## src/rtl/handshake_sender.sv

```systemverilog
// handshake_sender: source-domain half of a toggle request/acknowledge
// clock-domain crossing.
//
// A word offered on write_data/write_valid is captured onto transfer_data
// and announced by toggling transfer_request. The block then waits until
// the resynchronised acknowledge toggle matches the request before it
// accepts the next word. An optional watchdog raises a sticky timeout flag
// when the acknowledge is overdue. The transfer is never aborted, so the
// request/acknowledge parity always stays consistent.
//
// Ports:
//   clock                 source-domain clock
//   resetn                synchronous active-low reset
//   write_data/valid      word offer; accepted when write_ready is high
//   write_ready           high while idle
//   transfer_data         registered word, stable while a transfer is in flight
//   transfer_request      registered request toggle
//   transfer_acknowledge  acknowledge toggle from the destination (asynchronous)
//   busy                  high while waiting for the acknowledge
//   timeout               sticky overdue flag (tied low when TIMEOUT == 0)
//   timeout_clear         single-cycle pulse that clears timeout

// synchronizer: STAGES-deep flip-flop chain that brings an asynchronous
// level into the clock domain.
//   clock/resetn  clock and synchronous active-low reset
//   d_i           asynchronous input level
//   q_o           synchronised level, STAGES cycles late
module synchronizer #(
  parameter int STAGES = 2
) (
  input  logic clock,
  input  logic resetn,
  input  logic d_i,
  output logic q_o
);

  logic [STAGES-1:0] sync_q;

  // Shift the asynchronous level through the resynchronisation chain.
  always_ff @(posedge clock) begin
    if (!resetn) begin
      sync_q <= '0;
    end else begin
      sync_q[0] <= d_i;
      for (int i = 1; i < STAGES; i++) begin
        sync_q[i] <= sync_q[i-1];
      end
    end
  end

  assign q_o = sync_q[STAGES-1];

endmodule

module handshake_sender #(
  parameter int WIDTH   = 8,
  parameter int STAGES  = 2,
  parameter int TIMEOUT = 0
) (
  input  logic             clock,
  input  logic             resetn,
  input  logic [WIDTH-1:0] write_data,
  input  logic             write_valid,
  output logic             write_ready,
  output logic [WIDTH-1:0] transfer_data,
  output logic             transfer_request,
  input  logic             transfer_acknowledge,
  output logic             busy,
  output logic             timeout,
  input  logic             timeout_clear
);

  typedef enum logic [0:0] {
    ST_IDLE     = 1'b0,
    ST_WAIT_ACK = 1'b1
  } state_e;

  state_e           state_q, state_d;
  logic             req_q, req_d;
  logic [WIDTH-1:0] data_q, data_d;
  logic             ack_sync_s;
  logic             accept_s;
  logic             waiting_s;

  synchronizer #(.STAGES(STAGES)) u_ack_sync (
    .clock  (clock),
    .resetn (resetn),
    .d_i    (transfer_acknowledge),
    .q_o    (ack_sync_s)
  );

  // A word is taken only in IDLE; WAIT_ACK ignores the write interface.
  assign accept_s  = (state_q == ST_IDLE) && write_valid;
  // Still waiting: the returned toggle has not yet caught up with ours.
  assign waiting_s = (state_q == ST_WAIT_ACK) && (ack_sync_s != req_q);

  // Next-state logic for the transfer FSM and its data/request registers.
  always_comb begin
    state_d = state_q;
    req_d   = req_q;
    data_d  = data_q;
    case (state_q)
      ST_IDLE: begin
        if (write_valid) begin
          data_d  = write_data;
          req_d   = ~req_q;
          state_d = ST_WAIT_ACK;
        end else begin
          state_d = ST_IDLE;
        end
      end
      ST_WAIT_ACK: begin
        if (ack_sync_s == req_q) begin
          state_d = ST_IDLE;
        end else begin
          state_d = ST_WAIT_ACK;
        end
      end
      default: begin
        state_d = ST_IDLE;
      end
    endcase
  end

  // State, request toggle and data registers.
  always_ff @(posedge clock) begin
    if (!resetn) begin
      state_q <= ST_IDLE;
      req_q   <= 1'b0;
      data_q  <= '0;
    end else begin
      state_q <= state_d;
      req_q   <= req_d;
      data_q  <= data_d;
    end
  end

  assign write_ready      = (state_q == ST_IDLE);
  assign busy             = (state_q == ST_WAIT_ACK);
  assign transfer_data    = data_q;
  assign transfer_request = req_q;

  if (TIMEOUT > 0) begin : g_timeout
    localparam int             CW      = $clog2(TIMEOUT + 1);
    localparam logic [CW-1:0]  CNT_MAX = CW'(TIMEOUT - 1);

    logic [CW-1:0] cnt_q, cnt_d;
    logic          to_q, to_d;
    logic          to_set_s;

    // The flag fires on the edge where the counter has already saturated
    // and the acknowledge is still outstanding, i.e. TIMEOUT edges after accept.
    assign to_set_s = waiting_s && (cnt_q == CNT_MAX);

    // Wait counter: cleared on accept, saturating count while waiting.
    always_comb begin
      cnt_d = cnt_q;
      if (accept_s) begin
        cnt_d = '0;
      end else if (waiting_s && (cnt_q != CNT_MAX)) begin
        cnt_d = cnt_q + CW'(1);
      end else begin
        cnt_d = cnt_q;
      end
    end

    // Sticky flag; a set on the same edge as a clear takes priority.
    always_comb begin
      to_d = to_q;
      if (to_set_s) begin
        to_d = 1'b1;
      end else if (timeout_clear) begin
        to_d = 1'b0;
      end else begin
        to_d = to_q;
      end
    end

    // Counter and timeout flag registers.
    always_ff @(posedge clock) begin
      if (!resetn) begin
        cnt_q <= '0;
        to_q  <= 1'b0;
      end else begin
        cnt_q <= cnt_d;
        to_q  <= to_d;
      end
    end

    assign timeout = to_q;
  end else begin : g_no_timeout
    logic unused_clear_s;
    assign unused_clear_s = timeout_clear;
    assign timeout        = 1'b0;
  end

endmodule

```

## config.mk

```make
export PLATFORM = ihp-sg13g2
export DESIGN_NAME = handshake_sender
export DESIGN_NICKNAME = d
export VERILOG_FILES = /design/src/rtl/handshake_sender.sv
export SDC_FILE = /design/constraint.sdc
export NUM_CORES = 1
export LEC_CHECK = 0
export BUFFER_PORTS_ARGS = -buffer_cell sg13g2_buf_4
export CAP_MARGIN = 30
export CORE_AREA = 24 24 87 90
export CTS_CLUSTER_DIAMETER = 150
export DETAILED_ROUTE_END_ITERATION = 7
export DIE_AREA = 0 0 111 114
export PLACE_DENSITY_LB_ADDON = 0.1
export SETUP_SLACK_MARGIN = 0.2
export SLEW_MARGIN = 20
export SYNTH_ARGS = -nofsm -noshare
export SYNTH_HDL_FRONTEND = slang
export SYNTH_SLANG_ARGS = --single-unit
export TNS_END_PERCENT = 100
```

## constraint.sdc

```tcl
create_clock -name clock -period 1.8 [get_ports clock]
set_input_delay 0.09 -clock clock [delete_from_list [all_inputs] [get_ports clock]]
set_output_delay 0.09 -clock clock [all_outputs]
set_load 0.005 [all_outputs]
```

## ihp-sg13g2_excerpts/config.mk

```make
# Some lines of ihp-sg13g2/config.mk
# The design's config.mk overrides what is set with ?=.
export DONT_USE_CELLS += \
sg13g2_lgcp_1 \
sg13g2_sighold \
sg13g2_slgcp_1 \
sg13g2_dfrbp_2
export MIN_ROUTING_LAYER    ?= Metal2
export MAX_ROUTING_LAYER    ?= Metal5
```

## ihp-sg13g2_excerpts/tech.lef

```lef
# Some lines of ihp-sg13g2/lef/sg13g2_tech.lef
LAYER Metal1
  TYPE ROUTING ;
  DIRECTION HORIZONTAL ;
  PITCH 0.42 ;
  WIDTH 0.16 ;
END Metal1
LAYER Metal2
  TYPE ROUTING ;
  DIRECTION VERTICAL ;
  PITCH 0.48 ;
  WIDTH 0.20 ;
END Metal2
LAYER Metal3
  TYPE ROUTING ;
  DIRECTION HORIZONTAL ;
  PITCH 0.42 ;
  WIDTH 0.20 ;
END Metal3
LAYER Metal4
  TYPE ROUTING ;
  DIRECTION VERTICAL ;
  PITCH 0.48 ;
  WIDTH 0.20 ;
END Metal4
LAYER Metal5
  TYPE ROUTING ;
  DIRECTION HORIZONTAL ;
  PITCH 0.42 ;
  WIDTH 0.20 ;
END Metal5
# Some lines of ihp-sg13g2/lef/sg13g2_stdcell.lef
SITE CoreSite
  CLASS CORE ;
  SIZE 0.48 BY 3.78 ;
END CoreSite
```

## ihp-sg13g2_excerpts/setRC.tcl

```tcl
# Some lines of ihp-sg13g2/setRC.tcl
# kohm/um and pF/um, for estimates until the routed wires are extracted.
set_layer_rc -layer Metal2 -resistance 2.53519E-03 -capacitance 1.69121E-04
set_layer_rc -layer Metal3 -resistance 1.54329E-03 -capacitance 1.82832E-04
set_layer_rc -layer Metal4 -resistance 6.31424E-04 -capacitance 1.66454E-04
set_layer_rc -layer Metal5 -resistance 6.84051E-04 -capacitance 8.57431E-05
set_wire_rc -signal -resistance 2.07259E-03 -capacitance 1.73072E-04
set_wire_rc -clock -resistance 2.48603E-03 -capacitance 1.44812E-04
```

## ihp-sg13g2_excerpts/cells.lib

```liberty
/* Parts of the Liberty data used for synthesis and timing (excerpt, values as in the source). It
   holds, for a selection of cell families, the type with the most total area after synthesis (run
   1). Some cells of the worst setup path after synthesis (run 1) are included. Some of that path's
   arcs have their delay table, with only the index points near the path's slews and loads. Of an
   arc's conditions, only those that set its delay on the path are kept. Further tables are
   examples, with their first few index points only. Everything else is left out. */
/* ihp-sg13g2/lib/sg13g2_stdcell_typ_1p20V_25C.lib */
library (sg13g2_stdcell_typ_1p20V_25C) {
  delay_model : table_lookup;
  capacitive_load_unit (1,pf);
  leakage_power_unit : "1pW";
  time_unit : "1ns";
  voltage_unit : "1V";
  input_threshold_pct_fall : 50;
  input_threshold_pct_rise : 50;
  nom_temperature : 25;
  nom_voltage : 1.2;
  output_threshold_pct_fall : 50;
  output_threshold_pct_rise : 50;
  slew_lower_threshold_pct_fall : 20;
  slew_lower_threshold_pct_rise : 20;
  slew_upper_threshold_pct_fall : 80;
  slew_upper_threshold_pct_rise : 80;
  operating_conditions (sg13g2_stdcell_typ_1p20V_25C) {
    process : 1;
    temperature : 25;
    voltage : 1.2;
  }
  lu_table_template (TIMING_DELAY_7x7ds1) {
    variable_1 : input_net_transition;
    variable_2 : total_output_net_capacitance;
  }
  power_lut_template (passive_POWER_7x1ds1) {
    variable_1 : input_transition_time;
  }
  cell (sg13g2_and2_1) {
    area : 9.072;
    cell_leakage_power : 137.61;
    pin (X) {
      direction : "output";
      function : "(A*B)";
      max_capacitance : 0.3;
      timing () {
        related_pin : "B";
        timing_sense : positive_unate;
        timing_type : combinational;
        cell_fall (TIMING_DELAY_7x7ds1) {
          index_1 ("0.0186, 0.0966, 0.174");
          index_2 ("0.001, 0.0234, 0.039");
          values ( \
            "0.0614448, 0.117965, 0.153018", \
            "0.0973659, 0.155017, 0.190214", \
            "0.120862, 0.179861, 0.215178" \
          );
        }
      }
    }
    pin (A) {
      direction : "input";
      capacitance : 0.00254256;
    }
    pin (B) {
      direction : "input";
      capacitance : 0.00253612;
    }
  }
  cell (sg13g2_buf_8) {
    area : 23.5872;
    cell_leakage_power : 692.69;
    pin (X) {
      direction : "output";
      function : "A";
      max_capacitance : 2.4;
      timing () {
        related_pin : "A";
        timing_sense : positive_unate;
        timing_type : combinational;
        cell_rise (TIMING_DELAY_7x7ds1) {
          index_1 ("0.0186, 0.0966");
          index_2 ("0.001, 0.1872");
          values ( \
            "0.0558704, 0.128711", \
            "0.0936785, 0.167695" \
          );
        }
      }
    }
    pin (A) {
      direction : "input";
      capacitance : 0.00856578;
    }
  }
  cell (sg13g2_dfrbpq_1) {
    area : 48.9888;
    cell_leakage_power : 510.516;
    pin (Q) {
      direction : "output";
      function : "IQ";
      max_capacitance : 0.3;
      timing () {
        related_pin : "CLK";
        timing_sense : non_unate;
        timing_type : rising_edge;
        cell_fall (TIMING_DELAY_7x7ds1) {
          index_1 ("0.0186, 0.0966, 0.174");
          index_2 ("0.001, 0.0234, 0.039");
          values ( \
            "0.154285, 0.209118, 0.243731", \
            "0.191894, 0.246853, 0.281603", \
            "0.217177, 0.272107, 0.306819" \
          );
        }
      }
    }
    pin (CLK) {
      direction : "input";
      capacitance : 0.00276968;
      internal_power () {
        rise_power (passive_POWER_7x1ds1) {
          index_1 ("0.0186, 0.0966");
          values ( \
            "0.0110468, 0.0106605" \
          );
        }
      }
    }
    pin (D) {
      direction : "input";
      capacitance : 0.00141962;
    }
    pin (RESET_B) {
      direction : "input";
      capacitance : 0.00508666;
    }
    ff (IQ,IQN) {
      clear : "RESET_B'";
      clocked_on : "CLK";
      next_state : "D";
    }
  }
  cell (sg13g2_mux2_1) {
    area : 18.144;
    cell_leakage_power : 246.339;
    pin (X) {
      direction : "output";
      function : "(!S*A0)+(S*A1)";
      max_capacitance : 0.3;
      timing () {
        related_pin : "S";
        timing_sense : negative_unate;
        timing_type : combinational;
        when : "(A0 * !A1)";
        cell_fall (TIMING_DELAY_7x7ds1) {
          index_1 ("0.0186, 0.0966");
          index_2 ("0.001, 0.0234");
          values ( \
            "0.138607, 0.204684", \
            "0.171992, 0.237997" \
          );
        }
      }
    }
    pin (A0) {
      direction : "input";
      capacitance : 0.00278055;
    }
    pin (A1) {
      direction : "input";
      capacitance : 0.00288461;
    }
    pin (S) {
      direction : "input";
      capacitance : 0.00505031;
    }
  }
  cell (sg13g2_nor2b_2) {
    area : 12.7008;
    pin (Y) {
      direction : "output";
      function : "!(A+!B_N)";
      max_capacitance : 0.6;
      timing () {
        related_pin : "A";
        timing_sense : negative_unate;
        timing_type : combinational;
        cell_rise (TIMING_DELAY_7x7ds1) {
          index_1 ("0.0186, 0.0966");
          index_2 ("0.001, 0.0468");
          values ( \
            "0.0307219, 0.166918", \
            "0.0513053, 0.202243" \
          );
        }
      }
    }
    pin (A) {
      direction : "input";
      capacitance : 0.00567165;
    }
    pin (B_N) {
      direction : "input";
      capacitance : 0.00268047;
    }
  }
  cell (sg13g2_xnor2_1) {
    area : 14.5152;
    cell_leakage_power : 194.767;
    pin (Y) {
      direction : "output";
      function : "!(A^B)";
      max_capacitance : 0.3;
    }
    pin (A) {
      direction : "input";
      capacitance : 0.00562179;
    }
    pin (B) {
      direction : "input";
      capacitance : 0.00508831;
    }
  }
}
```

* After elaboration in Yosys (flattened, before gate mapping)
Index checks and enable logic that the tools add are counted. Widths: inputs -> output; s select.
Cells by class: eq/ne operators 1, multiplexer cells 3, bitwise logic cells 2, reduce and logical (&&, ||, !) cells 1
Operators with widths (number):
- $mux 1 | 2
- $not 1->1 | 2
- $pmux 1 s2 | 1
- $reduce_and 2->1 | 1
- $eq 1x1->1 | 1
Storage, ports and cells: register bits 12, input bits 13, output and inout bits 12, logic and storage cells 11

* Depth between registers and ports, before layout
Gate-level depths: netlist (run 1).
word-level depth 3, mapped depth 4, gate-level depth less buffers 3

* By module
From an unflattened synthesis (run 1), not the netlist that was laid out.
Unflattened totals: cells, all modules 43, area total of the unflattened synthesis 958.0 um^2
Modules (own cells, without submodules):
- handshake_sender | times used 1, cells an instance 38, area each 834.6 um^2, seq. area each 489.9 um^2
- synchronizer | times used 1, cells an instance 5, area each 123.4 um^2, seq. area each 98.0 um^2

* Worst setup path before layout (run 1)
Ideal clock, no wire load.
path type flip-flop to flip-flop, start point register state_q, in the netlist busy, end point register data_q[0], in the netlist transfer_data[0], setup time 0.117 ns, data arrival time 0.574 ns, data required time 1.683 ns, setup slack 1.109 ns, stages on the path, launching flop included 5, path buffers 1, period minus slack after synthesis 0.691 ns, cells stage by stage dfrbpq_1 > nor2b_2 > buf_8 > mux2_1 > and2_1
Between the ends: longest elaborated chain between the ends 2
RTL lines:
- from (decl) | RTL line 78 | state_e state_q, state_d;
- from (signal assigned) | RTL line 132 | state_q <= state_d;
- $not 1->1 (no line)
- $reduce_and 2->1 (no line)
- to (signal assigned) | RTL line 134 | data_q <= data_d;
- to (decl) | RTL line 80 | logic [WIDTH-1:0] data_q, data_d;
Every way passes these cells. A chain may end at the register's enable or synchronous reset.

* Final worst setup path (run 1)
start point register state_q, in the netlist busy, end point register data_q[3], in the netlist transfer_data[3]
The elaborated chain is that of the path after synthesis.

* The excerpt's cells in the synthesized netlist (run 1)
Cells by type:
- dfrbpq_1 | number 12, area of all instances 587.9 um^2
- mux2_1 | number 8, area of all instances 145.2 um^2
- and2_1 | number 11, area of all instances 99.8 um^2
- buf_8 | number 1, area of all instances 23.6 um^2
- xnor2_1 | number 1, area of all instances 14.5 um^2
- nor2b_2 | number 1, area of all instances 12.7 um^2
- other types (7) | number 8, area of all instances 67.1 um^2
- all cells | number 42, area of all instances 950.7 um^2

* Worst setup path after synthesis (run 1), arc by arc
Ideal clock, no wire load.
Start of the path: path type flip-flop to flip-flop, launch clock arrival 0.0000 ns
Arcs:
- dfrbpq_1 | timing arc CLK -> Q, edge in and out rise -> fall, input transition 0.0000 ns, fanout 5, load capacitance 0.0195 pF, cell delay 0.1906 ns, arrival at the output 0.1906 ns
- nor2b_2 | timing arc A -> Y, edge in and out fall -> rise, input transition 0.0676 ns, fanout 1, load capacitance 0.0087 pF, cell delay 0.0681 ns, arrival at the output 0.2588 ns
- buf_8 | timing arc A -> X, edge in and out rise -> rise, input transition 0.0621 ns, fanout 9, load capacitance 0.0460 pF, cell delay 0.0947 ns, arrival at the output 0.3535 ns
- mux2_1 | timing arc S -> X, edge in and out rise -> fall, input transition 0.0378 ns, fanout 1, load capacitance 0.0025 pF, cell delay 0.1512 ns, arrival at the output 0.5047 ns
- and2_1 | timing arc B -> X, edge in and out fall -> fall, input transition 0.0339 ns, fanout 1, load capacitance 0.0014 pF, cell delay 0.0696 ns, arrival at the output 0.5743 ns
End of the path: data arrival time 0.5743 ns, data required time 1.6829 ns, setup slack 1.1086 ns

==> results of run 1 <==
registers in the layout, summed over array words and instances (netlist names):
register	count
u_ack_sync.sync_q	2
transfer_request	1
transfer_data	8
busy	1
worst max-delay path, stage by stage (launching register included):
cell             delay, ns
sg13g2_dfrbpq_1       0.23
sg13g2_nor2b_2        0.08
sg13g2_buf_1          0.23
sg13g2_mux2_1         0.21
sg13g2_and2_1         0.07
per-layer routing:
metal | routed length [um] | part of all wire | GRT usage
Metal5 | 0 | 0 | 0
Metal4 | 11 | 0.0061 | 0
Metal3 | 870 | 0.48 | 0.0355
Metal2 | 929 | 0.51 | 0.0497
worst max path at each step:
| stage | slack (ns) | cells after the start | endpoint |
|---|---|---|---|
| after floorplan | 1.11 | 4 | transfer_data[0]$_SDFFE_PN0P_ |
| after global placement | 0.86 | 4 | transfer_data[3]$_SDFFE_PN0P_ |
| after detailed placement | 0.85 | 4 | transfer_data[3]$_SDFFE_PN0P_ |
| after CTS | 0.83 | 4 | transfer_data[3]$_SDFFE_PN0P_ |
| after global routing | 0.76 | 4 | transfer_data[6]$_SDFFE_PN0P_ |
| final | 0.86 | 4 | transfer_data[3]$_SDFFE_PN0P_ |
power by group through the flow:
| stage | sequential, mW | clock, mW | combinational [mW] |
|---|---|---|---|
| floorplan | 0.393 | 0 | 0.0372 |
| CTS | 0.387 | 0.0909 | 0.0747 |
| global placement | 0.393 | 0 | 0.0742 |
| global route | 0.387 | 0.102 | 0.0798 |
| finish | 0.387 | 0.0848 | 0.0720 |
| detailed placement | 0.394 | 0 | 0.0740 |
cell families (layout without fill, tap and decap cells):
family | count (synthesis) | in the layout | synth area share
other | 2 | 13 | 0.0153
buffers and inverters | 4 | 28 | 0.0458
AOI/OAI and AO/OA | 2 | 2 | 0.0191
xor gates and xnor gates | 2 | 2 | 0.0305
DFF | 12 | 12 | 0.618
muxes | 8 | 8 | 0.153
and+or+nand+nor | 12 | 12 | 0.118
stage by stage:
| stage | util | setup WS [ns] | cells | hold slack [ns] | total power [mW] |
|---|---|---|---|---|---|
| final | 0.356 | 0.865 | 77 | 0.0703 | 0.544 |
| after global routing | 0.356 | 0.765 | 77 | 0.0524 | 0.569 |
| after CTS | 0.356 | 0.827 | 77 | 0.0621 | 0.552 |
| after detailed placement | 0.349 | 0.850 | 74 | 0.249 | 0.468 |
| after global placement | 0.349 | 0.862 | 74 | 0.247 | 0.468 |
| after floorplan | - | 1.11 | 53 | 0.177 | 0.430 |
placed cells by master (no fill, tap or decap):
cell and instances:
sg13g2_buf_1 2, sg13g2_and2_1 11, sg13g2_dfrbpq_1 12, sg13g2_mux2_1 8, sg13g2_inv_1 1, sg13g2_nor2b_2 1
sg13g2_o21ai_1 1, sg13g2_xnor2_1 1, sg13g2_buf_2 3, sg13g2_a21oi_1 1, sg13g2_tielo 1, sg13g2_xor2_1 1
sg13g2_buf_4 22, sg13g2_tiehi 12
cell type report:
| class | instances | area, um^2 |
|---|---|---|
| Inverter | 1 | 5.44 |
| Timing Repair Buffer | 24 | 334 |
| Clock buffer | 3 | 27.2 |
| Tie cell | 13 | 94.3 |
| Multi-Input combinational cell | 24 | 305 |
| Fill cell | 253 | 2450 |
| Sequential cell | 12 | 588 |
==> metrics list, run 1 <==
- The number of antenna violations at the first check in global routing was 0.
- Endpoint of the worst hold path: u_ack_sync.sync_q[0]$_SDFF_PN0_
* Startpoint of the worst-slack reg-to-reg timing path: busy$_SDFF_PN0_
* Maximum number of pins on one net before global-route repair: 9
- The die is 111 um wide.
- After detailed routing, the average wire length per cell comes to 23.5 um.
- sg13g2_dfrbpq_1 takes more of the synthesized area than any other cell.
- The floorplan has 16 rows.
- Dividing total power by cell area gives a power density of 402 nW/um^2.
* Mapped Avg Cell Area: 22.6 um^2
- Post-CTS setup-driven buffer insertion count: 0
- In this run the tightest slew margin relative to its limit is 0.904.
* Setup-violating endpoint count in the final report: 0
- Synthesis handed over a netlist of 42 instances.
- GR Util All Layers: 0.0209
- Of the available clock period, the critical path in the final layout requires 0.519.
* Synth Cell Area: between 900 and 1000 um^2
- Port Buffers: 22
* Top-count cell post-synth: sg13g2_dfrbpq_1
- Worst setup path class: flop to flop
- N_diodes: 0
* Yosys top cell area share: 0.618
- Startpoint of the worst hold path: transfer_acknowledge
- TritonCTS sink count: 12
- Clock buffer count from CTS: 3
- Sequential group share of total power: 0.712
- Setup repair after global routing left no endpoint under its margin.
* Relative contribution of the clock network to total power: 0.156
* Final estimated routing congestion in global placement: 0.492
* Skew-Pair Late Insertion Delay: 0.16 ns
* Buffers from clock root to sink, at most: 2
* Final hold violation count: 0
* Post-placement cell area: 1330 um^2
- The worst hold path was traced through 2 stages.
- The core region is 3800 um^2.
* Area delta synth->final: 42.4%
* Total vias in the final route: 328
- Register area share after synthesis: 0.618
- After global routing the overflow that remains totals 0.
* Vias per Instance: 4.26
* DIE AREA: 12700 um^2
- In the final timing run, aggregate negative setup slack is 0 ns.
- For this design the static power due to leakage is 160 nW.
* Hold buffers post-CTS: 0
- For this configuration, the core starts out at a cell density of 0.250.
- Largest cells by area after synthesis: sg13g2_dfrbpq_1, sg13g2_mux2_1, sg13g2_and2_1, sg13g2_buf_8, sg13g2_buf_1
* TritonCTS clock tree: built
- Measured in cells, the most critical reg-to-reg path has a length of 4.
- For this run, the number of Yosys warnings is 1.
- Maximum vdd ir drop: a little under 0.007 V
* Crit end category: flop
* Fraction of power consumed by combinational cells: 0.132
- DRT Pass-1 Iters: 2
- In this run the worst setup path begins at busy$_SDFF_PN0_.
* Slew Limit Fails: 0
* Commonest cells post-synth: sg13g2_dfrbpq_1, sg13g2_and2_1, sg13g2_mux2_1
- Final wirelength: ~1800 um
* Launching element type of the critical path: flop
- H-tree levels: 1
- For the final database, setup skew stands at 0.00288 ns.
- Destination of the worst register-to-register timing path: transfer_data[3]$_SDFFE_PN0P_
* Tapcell count: 0
* Number of design-rule violations left by the first detailed-router iteration: 6
- ANT nets after route: 0
* Period minus WS final: between 0.9 and 1 ns
- In this run the power spent charging and discharging nets is 0.0810 mW.
* Share of layout cells above drive strength 1: 0.338
- Clock Pin Slew Worst Setup and Hold Paths: 0.07 ns
* Die span in y: about 110 um
- Hpwl dp: 1530 um
* CTS root buffer: sg13g2_buf_2
- The via count of the first global-routing pass came to 367.
- Post-cts resize count: 0
- Number of remaining DRC errors: 0
- Internal power comes to between 0.4 and 0.5 mW.
* Upper clock frequency limit: 1070 MHz
* Path category of the worst min-delay check: input pin to flop
- Outcome: completed
* Post-layout instance area: 1350 um^2
- CP arrival: 0.99 ns
* Actual slew at the worst max-slew pin: 0.240 ns
* First-pass GRT wire length: around 2600 um
* Top fanout value on the critical path: 8
- Counting flops and latches in the post-synthesis netlist gives 12.
- Max-fanout violation count: 0
- Switching part of the total power: 0.149
- Number of nets at the end of the flow: 92
* Required time of the critical path: about 1.9 ns
* Top Ports: 25
- The most used flip-flop cell after synthesis is sg13g2_dfrbpq_1.
* Maximum capacitance violations: 0
- Minimum setup slack among reg-to-reg paths: 0.86 ns
- Number of distinct standard cells referenced by the synthesized netlist: 13
Note: power is estimated with default switching activity, not from simulation.
==> run 2: changes to the inputs <==
==> constraint.sdc (replaced) <==
create_clock -name clock -period 0.8 [get_ports clock]
set_input_delay 0.04 -clock clock [delete_from_list [all_inputs] [get_ports clock]]
set_output_delay 0.04 -clock clock [all_outputs]
set_load 0.005 [all_outputs]
==> metrics list, run 2 (synthesis results as in run 1) <==
* Routed length per instance: 22.6 um
- The initialized floorplan defines 16 standard-cell rows.
- Setup repair after global routing missed its margin: true
* Final setup skew: 0.00616 ns
- Placeable Area: 3800 um^2
* Core utilization of the finished layout: 0.378
- TritonCTS built the clock tree.
- Of the cells placed in the final design, the portion with a size suffix greater than 1 is 0.378.
- The count of nets left with antenna violations once routing finished came out at 0.
- Hpwl dp: 1510 um
- The flow ran to the end, and the final reports show no timing, DRC or antenna violations.
- Ordered cell list for the critical path: nor2b_2 > buf_1 > mux2_1 > and2_1
- The first global-routing pass estimated 2940 um of wire.
- The number of antenna violations at the first check in global routing was 0.
* Switching part of the total power: 0.154
- Remaining Overflow, GRT: 0
* Total Negative Setup Slacks: 0 ns
* Actual slew at the worst max-slew pin: 0.121 ns
- DRT Pass-1 Iters: 2
- Together, buffers and inverters on the worst path number 1.
- Among cell families on the critical path, the largest total delay comes from flip-flops.
- Slew Limit Fails: 0
- VDD sags by at most around 0.0059 V.
* P_int: between 1 and 1.5 mW
* Buffers from clock root to sink, at most: 2
* Launch point of the worst path: busy$_SDFF_PN0_
* Launching element type of the critical path: flop
* Number of remaining DRC errors: 0
- Required time of the critical path: about 0.87 ns
- Upper clock frequency limit: 1410 MHz
* Vias per Instance: 4.33
* Flip-flop count of the largest register, all copies and words added: 8
- Sw Pwr: 0.197 mW
* Post-layout instance area: 1440 um^2
* Leakage power figure: 158 nW
- Top Ports: 25
- Setup-violating endpoint count in the final report: 0
* Area delta synth->final: 51.1%
* DIE WIDTH: 111 um
- The worst register-to-register path begins at busy$_SDFF_PN0_.
* GR Util All Layers: 0.0233
* Maximum number of pins on one net before global-route repair: 8
- Tapcell count: 0
* Skew-Pair Late Insertion Delay: approximately 0.17 ns
- Share of the clock period used by the worst path after layout: 0.888
- Relative contribution of the clock network to total power: 0.167
- The die is 114 um tall.
- Including well taps, the total number of placed cells is between 70 and 80.
- The share of total power dissipated in combinational logic is 0.151.
- The net count of the finished layout is 96.
- Post-placement cell area: 1350 um^2
* Most frequent standard cell in the layout excluding fill and tap cells: sg13g2_buf_4
- Headroom to the max-slew limit came out at 0.952.
- In this run the worst path has a maximum fanout of 2.
- In this design, the stage delay of the slowest critical-path cell is 0.20 ns.
* Critical-path cell with the highest stage delay: sg13g2_dfrbpq_2
* Total design power: 1.28 mW
- After the first detailed-routing iteration, the DRC count stood at 20.
- Minimum setup slack among reg-to-reg paths: 0.09 ns
- Max-cap violations in this run came to 0.
- The clock drives 12 sinks.
- Sequential group share of total power: 0.682
- H-tree levels: 1
- The die covers ~13000 um^2.
* CTS root buffer: sg13g2_buf_2
* Total vias in the final route: 355
- Final hold analysis gives a worst-case slack of approximately 0.018 ns.
* Starting Density: 0.250
- In this run the power density over the cells is 889 nW/um^2.
* Period minus WS final: 0.711 ns
- During placement, the flow inserted port buffers numbering 22.
- Timing analysis after detailed placement gives a worst setup slack of roughly 0.061 ns.
- CP arrival: between 0.7 and 0.8 ns
- After filler insertion, the fill cell instance count of the layout stands at between 200 and 250.
- The via count of the first global-routing pass came to 418.
- Routability-driven placement finished with a final weighted congestion of approximately 0.53.
- Crit path setup slack, layout: a little under 0.09 ns
- Hold buffers post-CTS: 0
- Non-filler cells in the finished layout: just over 80
* Max-fanout violation count: 0
* Worst setup path class: flop to flop
* Final wirelength: 1860 um
* Leading cell types in the layout, fill and taps excluded: sg13g2_buf_4, sg13g2_tiehi, sg13g2_and2_1
- Crit end category: flop
- Final hold violation count: 0
* Clock buffer count from CTS: 3
* Clock Pin Slew Worst Setup and Hold Paths: 0.07 ns
- In this run the most critical hold path is launched from transfer_acknowledge.
- 0 antenna diodes ended up in the layout.
- Path category of the worst min-delay check: input pin to flop
[run 2: worst paths after layout]
check / depth (start not counted) / endpoint
max: 4 / transfer_data[4]$_SDFFE_PN0P_
min: 2 / u_ack_sync.sync_q[0]$_SDFF_PN0_
max reg2reg: 4 / transfer_data[4]$_SDFFE_PN0P_
min reg2reg: 1 / u_ack_sync.sync_q[1]$_SDFF_PN0_
[run 2: power groups by stage]
stage | clock, mW | sequential, mW | combinational, mW
2_1_floorplan | 0 | 0.885 | 0.0837
3_3_place_gp | 0 | 0.887 | 0.177
3_5_place_dp | 0 | 0.888 | 0.177
4_1_cts | 0.231 | 0.868 | 0.182
5_1_grt | 0.259 | 0.870 | 0.215
6_report | 0.213 | 0.871 | 0.193
[run 2: cell type report]
cell class                      count  area (um^2)  share of cell area
Timing Repair Buffer               28          405               0.282
Multi-Input combinational cell     24          305               0.212
Clock buffer                        4         34.5              0.0240
Sequential cell                    12          591               0.412
Inverter                            1         7.26             0.00505
Tie cell                           13         94.3              0.0657
[run 2: metal layers]
layer	routed length, um	part of all wire	track usage
Metal2	892	0.48	0.0571
Metal3	964	0.52	0.0386
Metal4	0	0	0
Metal5	0	0	0
[run 2: worst register-to-register path, stage by stage (launching register included)]
cell             delay (ns)
sg13g2_dfrbpq_2        0.20
sg13g2_nor2b_2         0.07
sg13g2_buf_1           0.11
sg13g2_mux2_1          0.16
sg13g2_and2_1          0.07
[run 2: what timing repair did]
item                                    in CTS  in global routing
gates resized for setup                      0                  5
endpoints found under the setup margin       9                 13
setup buffers                                1                  2
==> run 3: changes to the inputs <==
--- a/config.mk
+++ b/config.mk
@@ -7,11 +7,14 @@
 export LEC_CHECK = 0
 export BUFFER_PORTS_ARGS = -buffer_cell sg13g2_buf_4
 export CAP_MARGIN = 30
+export CELL_PAD_IN_SITES_DETAIL_PLACEMENT = 1
+export CELL_PAD_IN_SITES_GLOBAL_PLACEMENT = 1
 export CORE_AREA = 24 24 87 90
 export CTS_CLUSTER_DIAMETER = 150
 export DETAILED_ROUTE_END_ITERATION = 7
 export DIE_AREA = 0 0 111 114
 export PLACE_DENSITY_LB_ADDON = 0.1
+export RECOVER_POWER = 50
 export SETUP_SLACK_MARGIN = 0.2
 export SLEW_MARGIN = 20
 export SYNTH_ARGS = -nofsm -noshare
==> constraint.sdc (replaced) <==
create_clock -name clock -period 0.8 [get_ports clock]
set_input_delay 0.16 -clock clock [delete_from_list [all_inputs] [get_ports clock]]
set_output_delay 0.16 -clock clock [all_outputs]
set_load 0.005 [all_outputs]
==> metrics list, run 3 (synthesis results as in run 1) <==
- After floorplanning, the core was sized to cover 3800 um^2.
- Max-fanout violation count: 0
- Sequential group share of total power: 0.664
- Launch point of the worst path: busy$_SDFF_PN0_
- In this run the count of I/O pins placed on the die edge is 25.
* Via count of the first global-routing pass: roughly 440
- Sw Pwr: 0.205 mW
* CP arrival: 0.81 ns
- Share of the clock period used by the worst path after layout: 0.928
- H-tree levels: 1
- Tap insertion was completed with 0 tapcells.
- The register with the most flip-flops in the layout has 8 of them.
* Peak-usage layer in the global routing report: Metal2
- In the global route stage, Metal3 resource usage came out at 0.0384.
- Actual slew at the worst max-slew pin: 0.147 ns
* Path category of the worst min-delay check: input pin to flop
- The first routing iteration left 5 violations.
- P_int: 1.10 mW
- Buffers placed on the I/O ports in this run total 22.
- In this run the most critical hold path is launched from transfer_acknowledge.
* Fraction of power consumed by combinational cells: 0.173
* Critical-path cell with the highest stage delay: sg13g2_dfrbpq_2
* Total vias in the final route: 364
- First-pass GRT wire length: 2840 um
- The worst hold path terminates at u_ack_sync.sync_q[0]$_SDFF_PN0_.
- Maximum capacitance violations: 0
- Subtracting the final worst setup slack from the clock period gives 0.743 ns.
- After clock tree synthesis, the clock-pin slew on the worst setup and hold paths is 0.07 ns.
* Outcome: completed
- The setup check on the worst reg-to-reg path leaves a slack of 0.06 ns.
- After detailed routing, the average wire length per cell comes to 20.8 um.
- For the worst setup path, the data required time is 0.87 ns.
- Share of layout cells above drive strength 1: 0.304
* Hold Worst Slack: between 0.1 and 0.15 ns
- Cell Pwr Density: 838 nW/um^2
- Summed over all nets, the half-perimeter wirelength after detailed placement is 1560 um.
* Final wirelength: 1910 um
* Launching element type of the critical path: flop
* Hold Path Cell Cnt: 2
* Leakage power figure: approximately 150 nW
* Metal2 track demand over resource in global routing: 0.0544
- The clock drives 12 sinks.
* Slew Limit Fails: 0
- At the later pin of the worst-skew pair, clock insertion delay measures 0.17 ns.
* CTS root buffer: sg13g2_buf_2
- Max transition margin: 0.941
* Leading cell types in the layout, fill and taps excluded: sg13g2_buf_1, sg13g2_tiehi, sg13g2_buf_4
* Setup repair after global routing missed its margin: true
- In this run the critical register-to-register path is captured at transfer_data[4]$_SDFFE_PN0P_.
- The die covers around 13000 um^2.
- DIE WIDTH: between 100 and 150 um
- N_diodes: 0
* DRT Pass-1 Iters: 2
- Final hold violation count: 0
- Number of remaining DRC errors: 0
* ANT nets after route: 0
- Buffers from clock root to sink, at most: 2
- Of the total power, the share spent switching nets is 0.157.
* FP Rows: 16
- The largest single stage delay on the critical path is 0.21 ns.
- Based on the critical path, the design can be clocked at up to 1350 MHz.
- Setup violations remaining at the end of the flow were counted as 0.
* GR Util All Layers: 0.0227
- Core utilization of the finished layout: 0.411
- Remaining Overflow, GRT: 0
* Crit end category: flop
- Initial antenna violation count: 0
- Most frequent standard cell in the layout excluding fill and tap cells: sg13g2_buf_1
* Count of cells along the worst register-to-register path: 4
- For this run, the post-layout net count is 106.
- TritonCTS clock tree: built
- In this run the worst path has a maximum fanout of 5.
- Final estimated routing congestion in global placement: 0.498
- Starting Density: 0.250
- Relative contribution of the clock network to total power: 0.164
- In the global route stage, Metal4 resource usage came out at 0.
- Final setup skew: 0.00395 ns
- The critical path is of the flop to flop type.
- Ordered cell list for the critical path: nor2b_2 > buf_8 > mux2_1 > and2_1
- Startpoint of the worst-slack reg-to-reg timing path: busy$_SDFF_PN0_
* Die span in y: 114 um
* Vias per Instance: 3.96
* Clock buffer count from CTS: 3
* Maximum vdd ir drop: approximately 0.0046 V
* Area delta synth->final: 64.5%
* Maximum number of pins on one net before global-route repair: 9
[run 3: cell count changes in the layout (fill, tap and decap cells not counted), sizes merged]
| cell | change |
|---|---|
| buf | +9 |
| dlygate4sd1 | +1 |
[run 3: layout make-up]
class / count / area (um^2)
fill: 266 / 2240
inverter: 1 / 7.26
clock buffer: 4 / 34.5
timing repair buffer: 38 / 533
tie: 13 / 94.3
multi-input combinational: 24 / 305
sequential: 12 / 590
[run 3: how the worst max path moves through the flow]
stage | endpoint | slack (ns) | cells past startpoint
global route | transfer_data[2]$_SDFFE_PN0P_ | 0.01 | 4
detailed placement | transfer_data[6]$_SDFFE_PN0P_ | -0.02 | 5
global placement | transfer_data[6]$_SDFFE_PN0P_ | -0.03 | 5
finish | transfer_data[4]$_SDFFE_PN0P_ | 0.06 | 4
floorplan | transfer_data[0]$_SDFFE_PN0P_ | 0.12 | 4
CTS | transfer_data[4]$_SDFFE_PN0P_ | 0.05 | 4
[run 3: what timing repair did]
action                                  4_1_cts  5_1_grt
setup buffers                                11        2
hold buffers                                  0        0
pin swaps                                     1        0
gates cloned                                  0        0
endpoints found under the setup margin       20       20
gates resized for setup                      12        6
[run 3: power by group through the flow]
stage | Clock (mW) | Combinational (mW) | Sequential, mW
5_1_grt | 0.251 | 0.247 | 0.871
3_3_place_gp | 0 | 0.183 | 0.887
3_5_place_dp | 0 | 0.183 | 0.888
2_1_floorplan | 0 | 0.0837 | 0.885
4_1_cts | 0.224 | 0.223 | 0.875
6_report | 0.214 | 0.226 | 0.870
[run 3: stage by stage]
| step | setup slack, ns | std cells | setup TNS (ns) | cell area, um^2 | power, mW |
|---|---|---|---|---|---|
| floorplan | 0.117 | 53 | 0 | 1030 | 0.968 |
| global placement | -0.0263 | 75 | -0.167 | 1370 | 1.07 |
| detailed placement | -0.0234 | 75 | -0.155 | 1370 | 1.07 |
| CTS | 0.0497 | 90 | 0 | 1550 | 1.32 |
| global route | 0.0127 | 92 | 0 | 1560 | 1.37 |
| finish | 0.0572 | 92 | 0 | 1560 | 1.31 |
[run 3: metal layers]
layer	vias to the layer above	routed length, um
Metal3	0	830
Metal4	0	0
Metal5	-	0
Metal2	135	1080
Metal1	229	-
[run 3: worst max-delay path: cells and delay by family, from the launching register on]
family	cells	cell delay (ns)
flip-flops	1	0.21
buffers and inverters	1	0.11
AND/OR/NAND/NOR	2	0.18
multiplexers	1	0.16
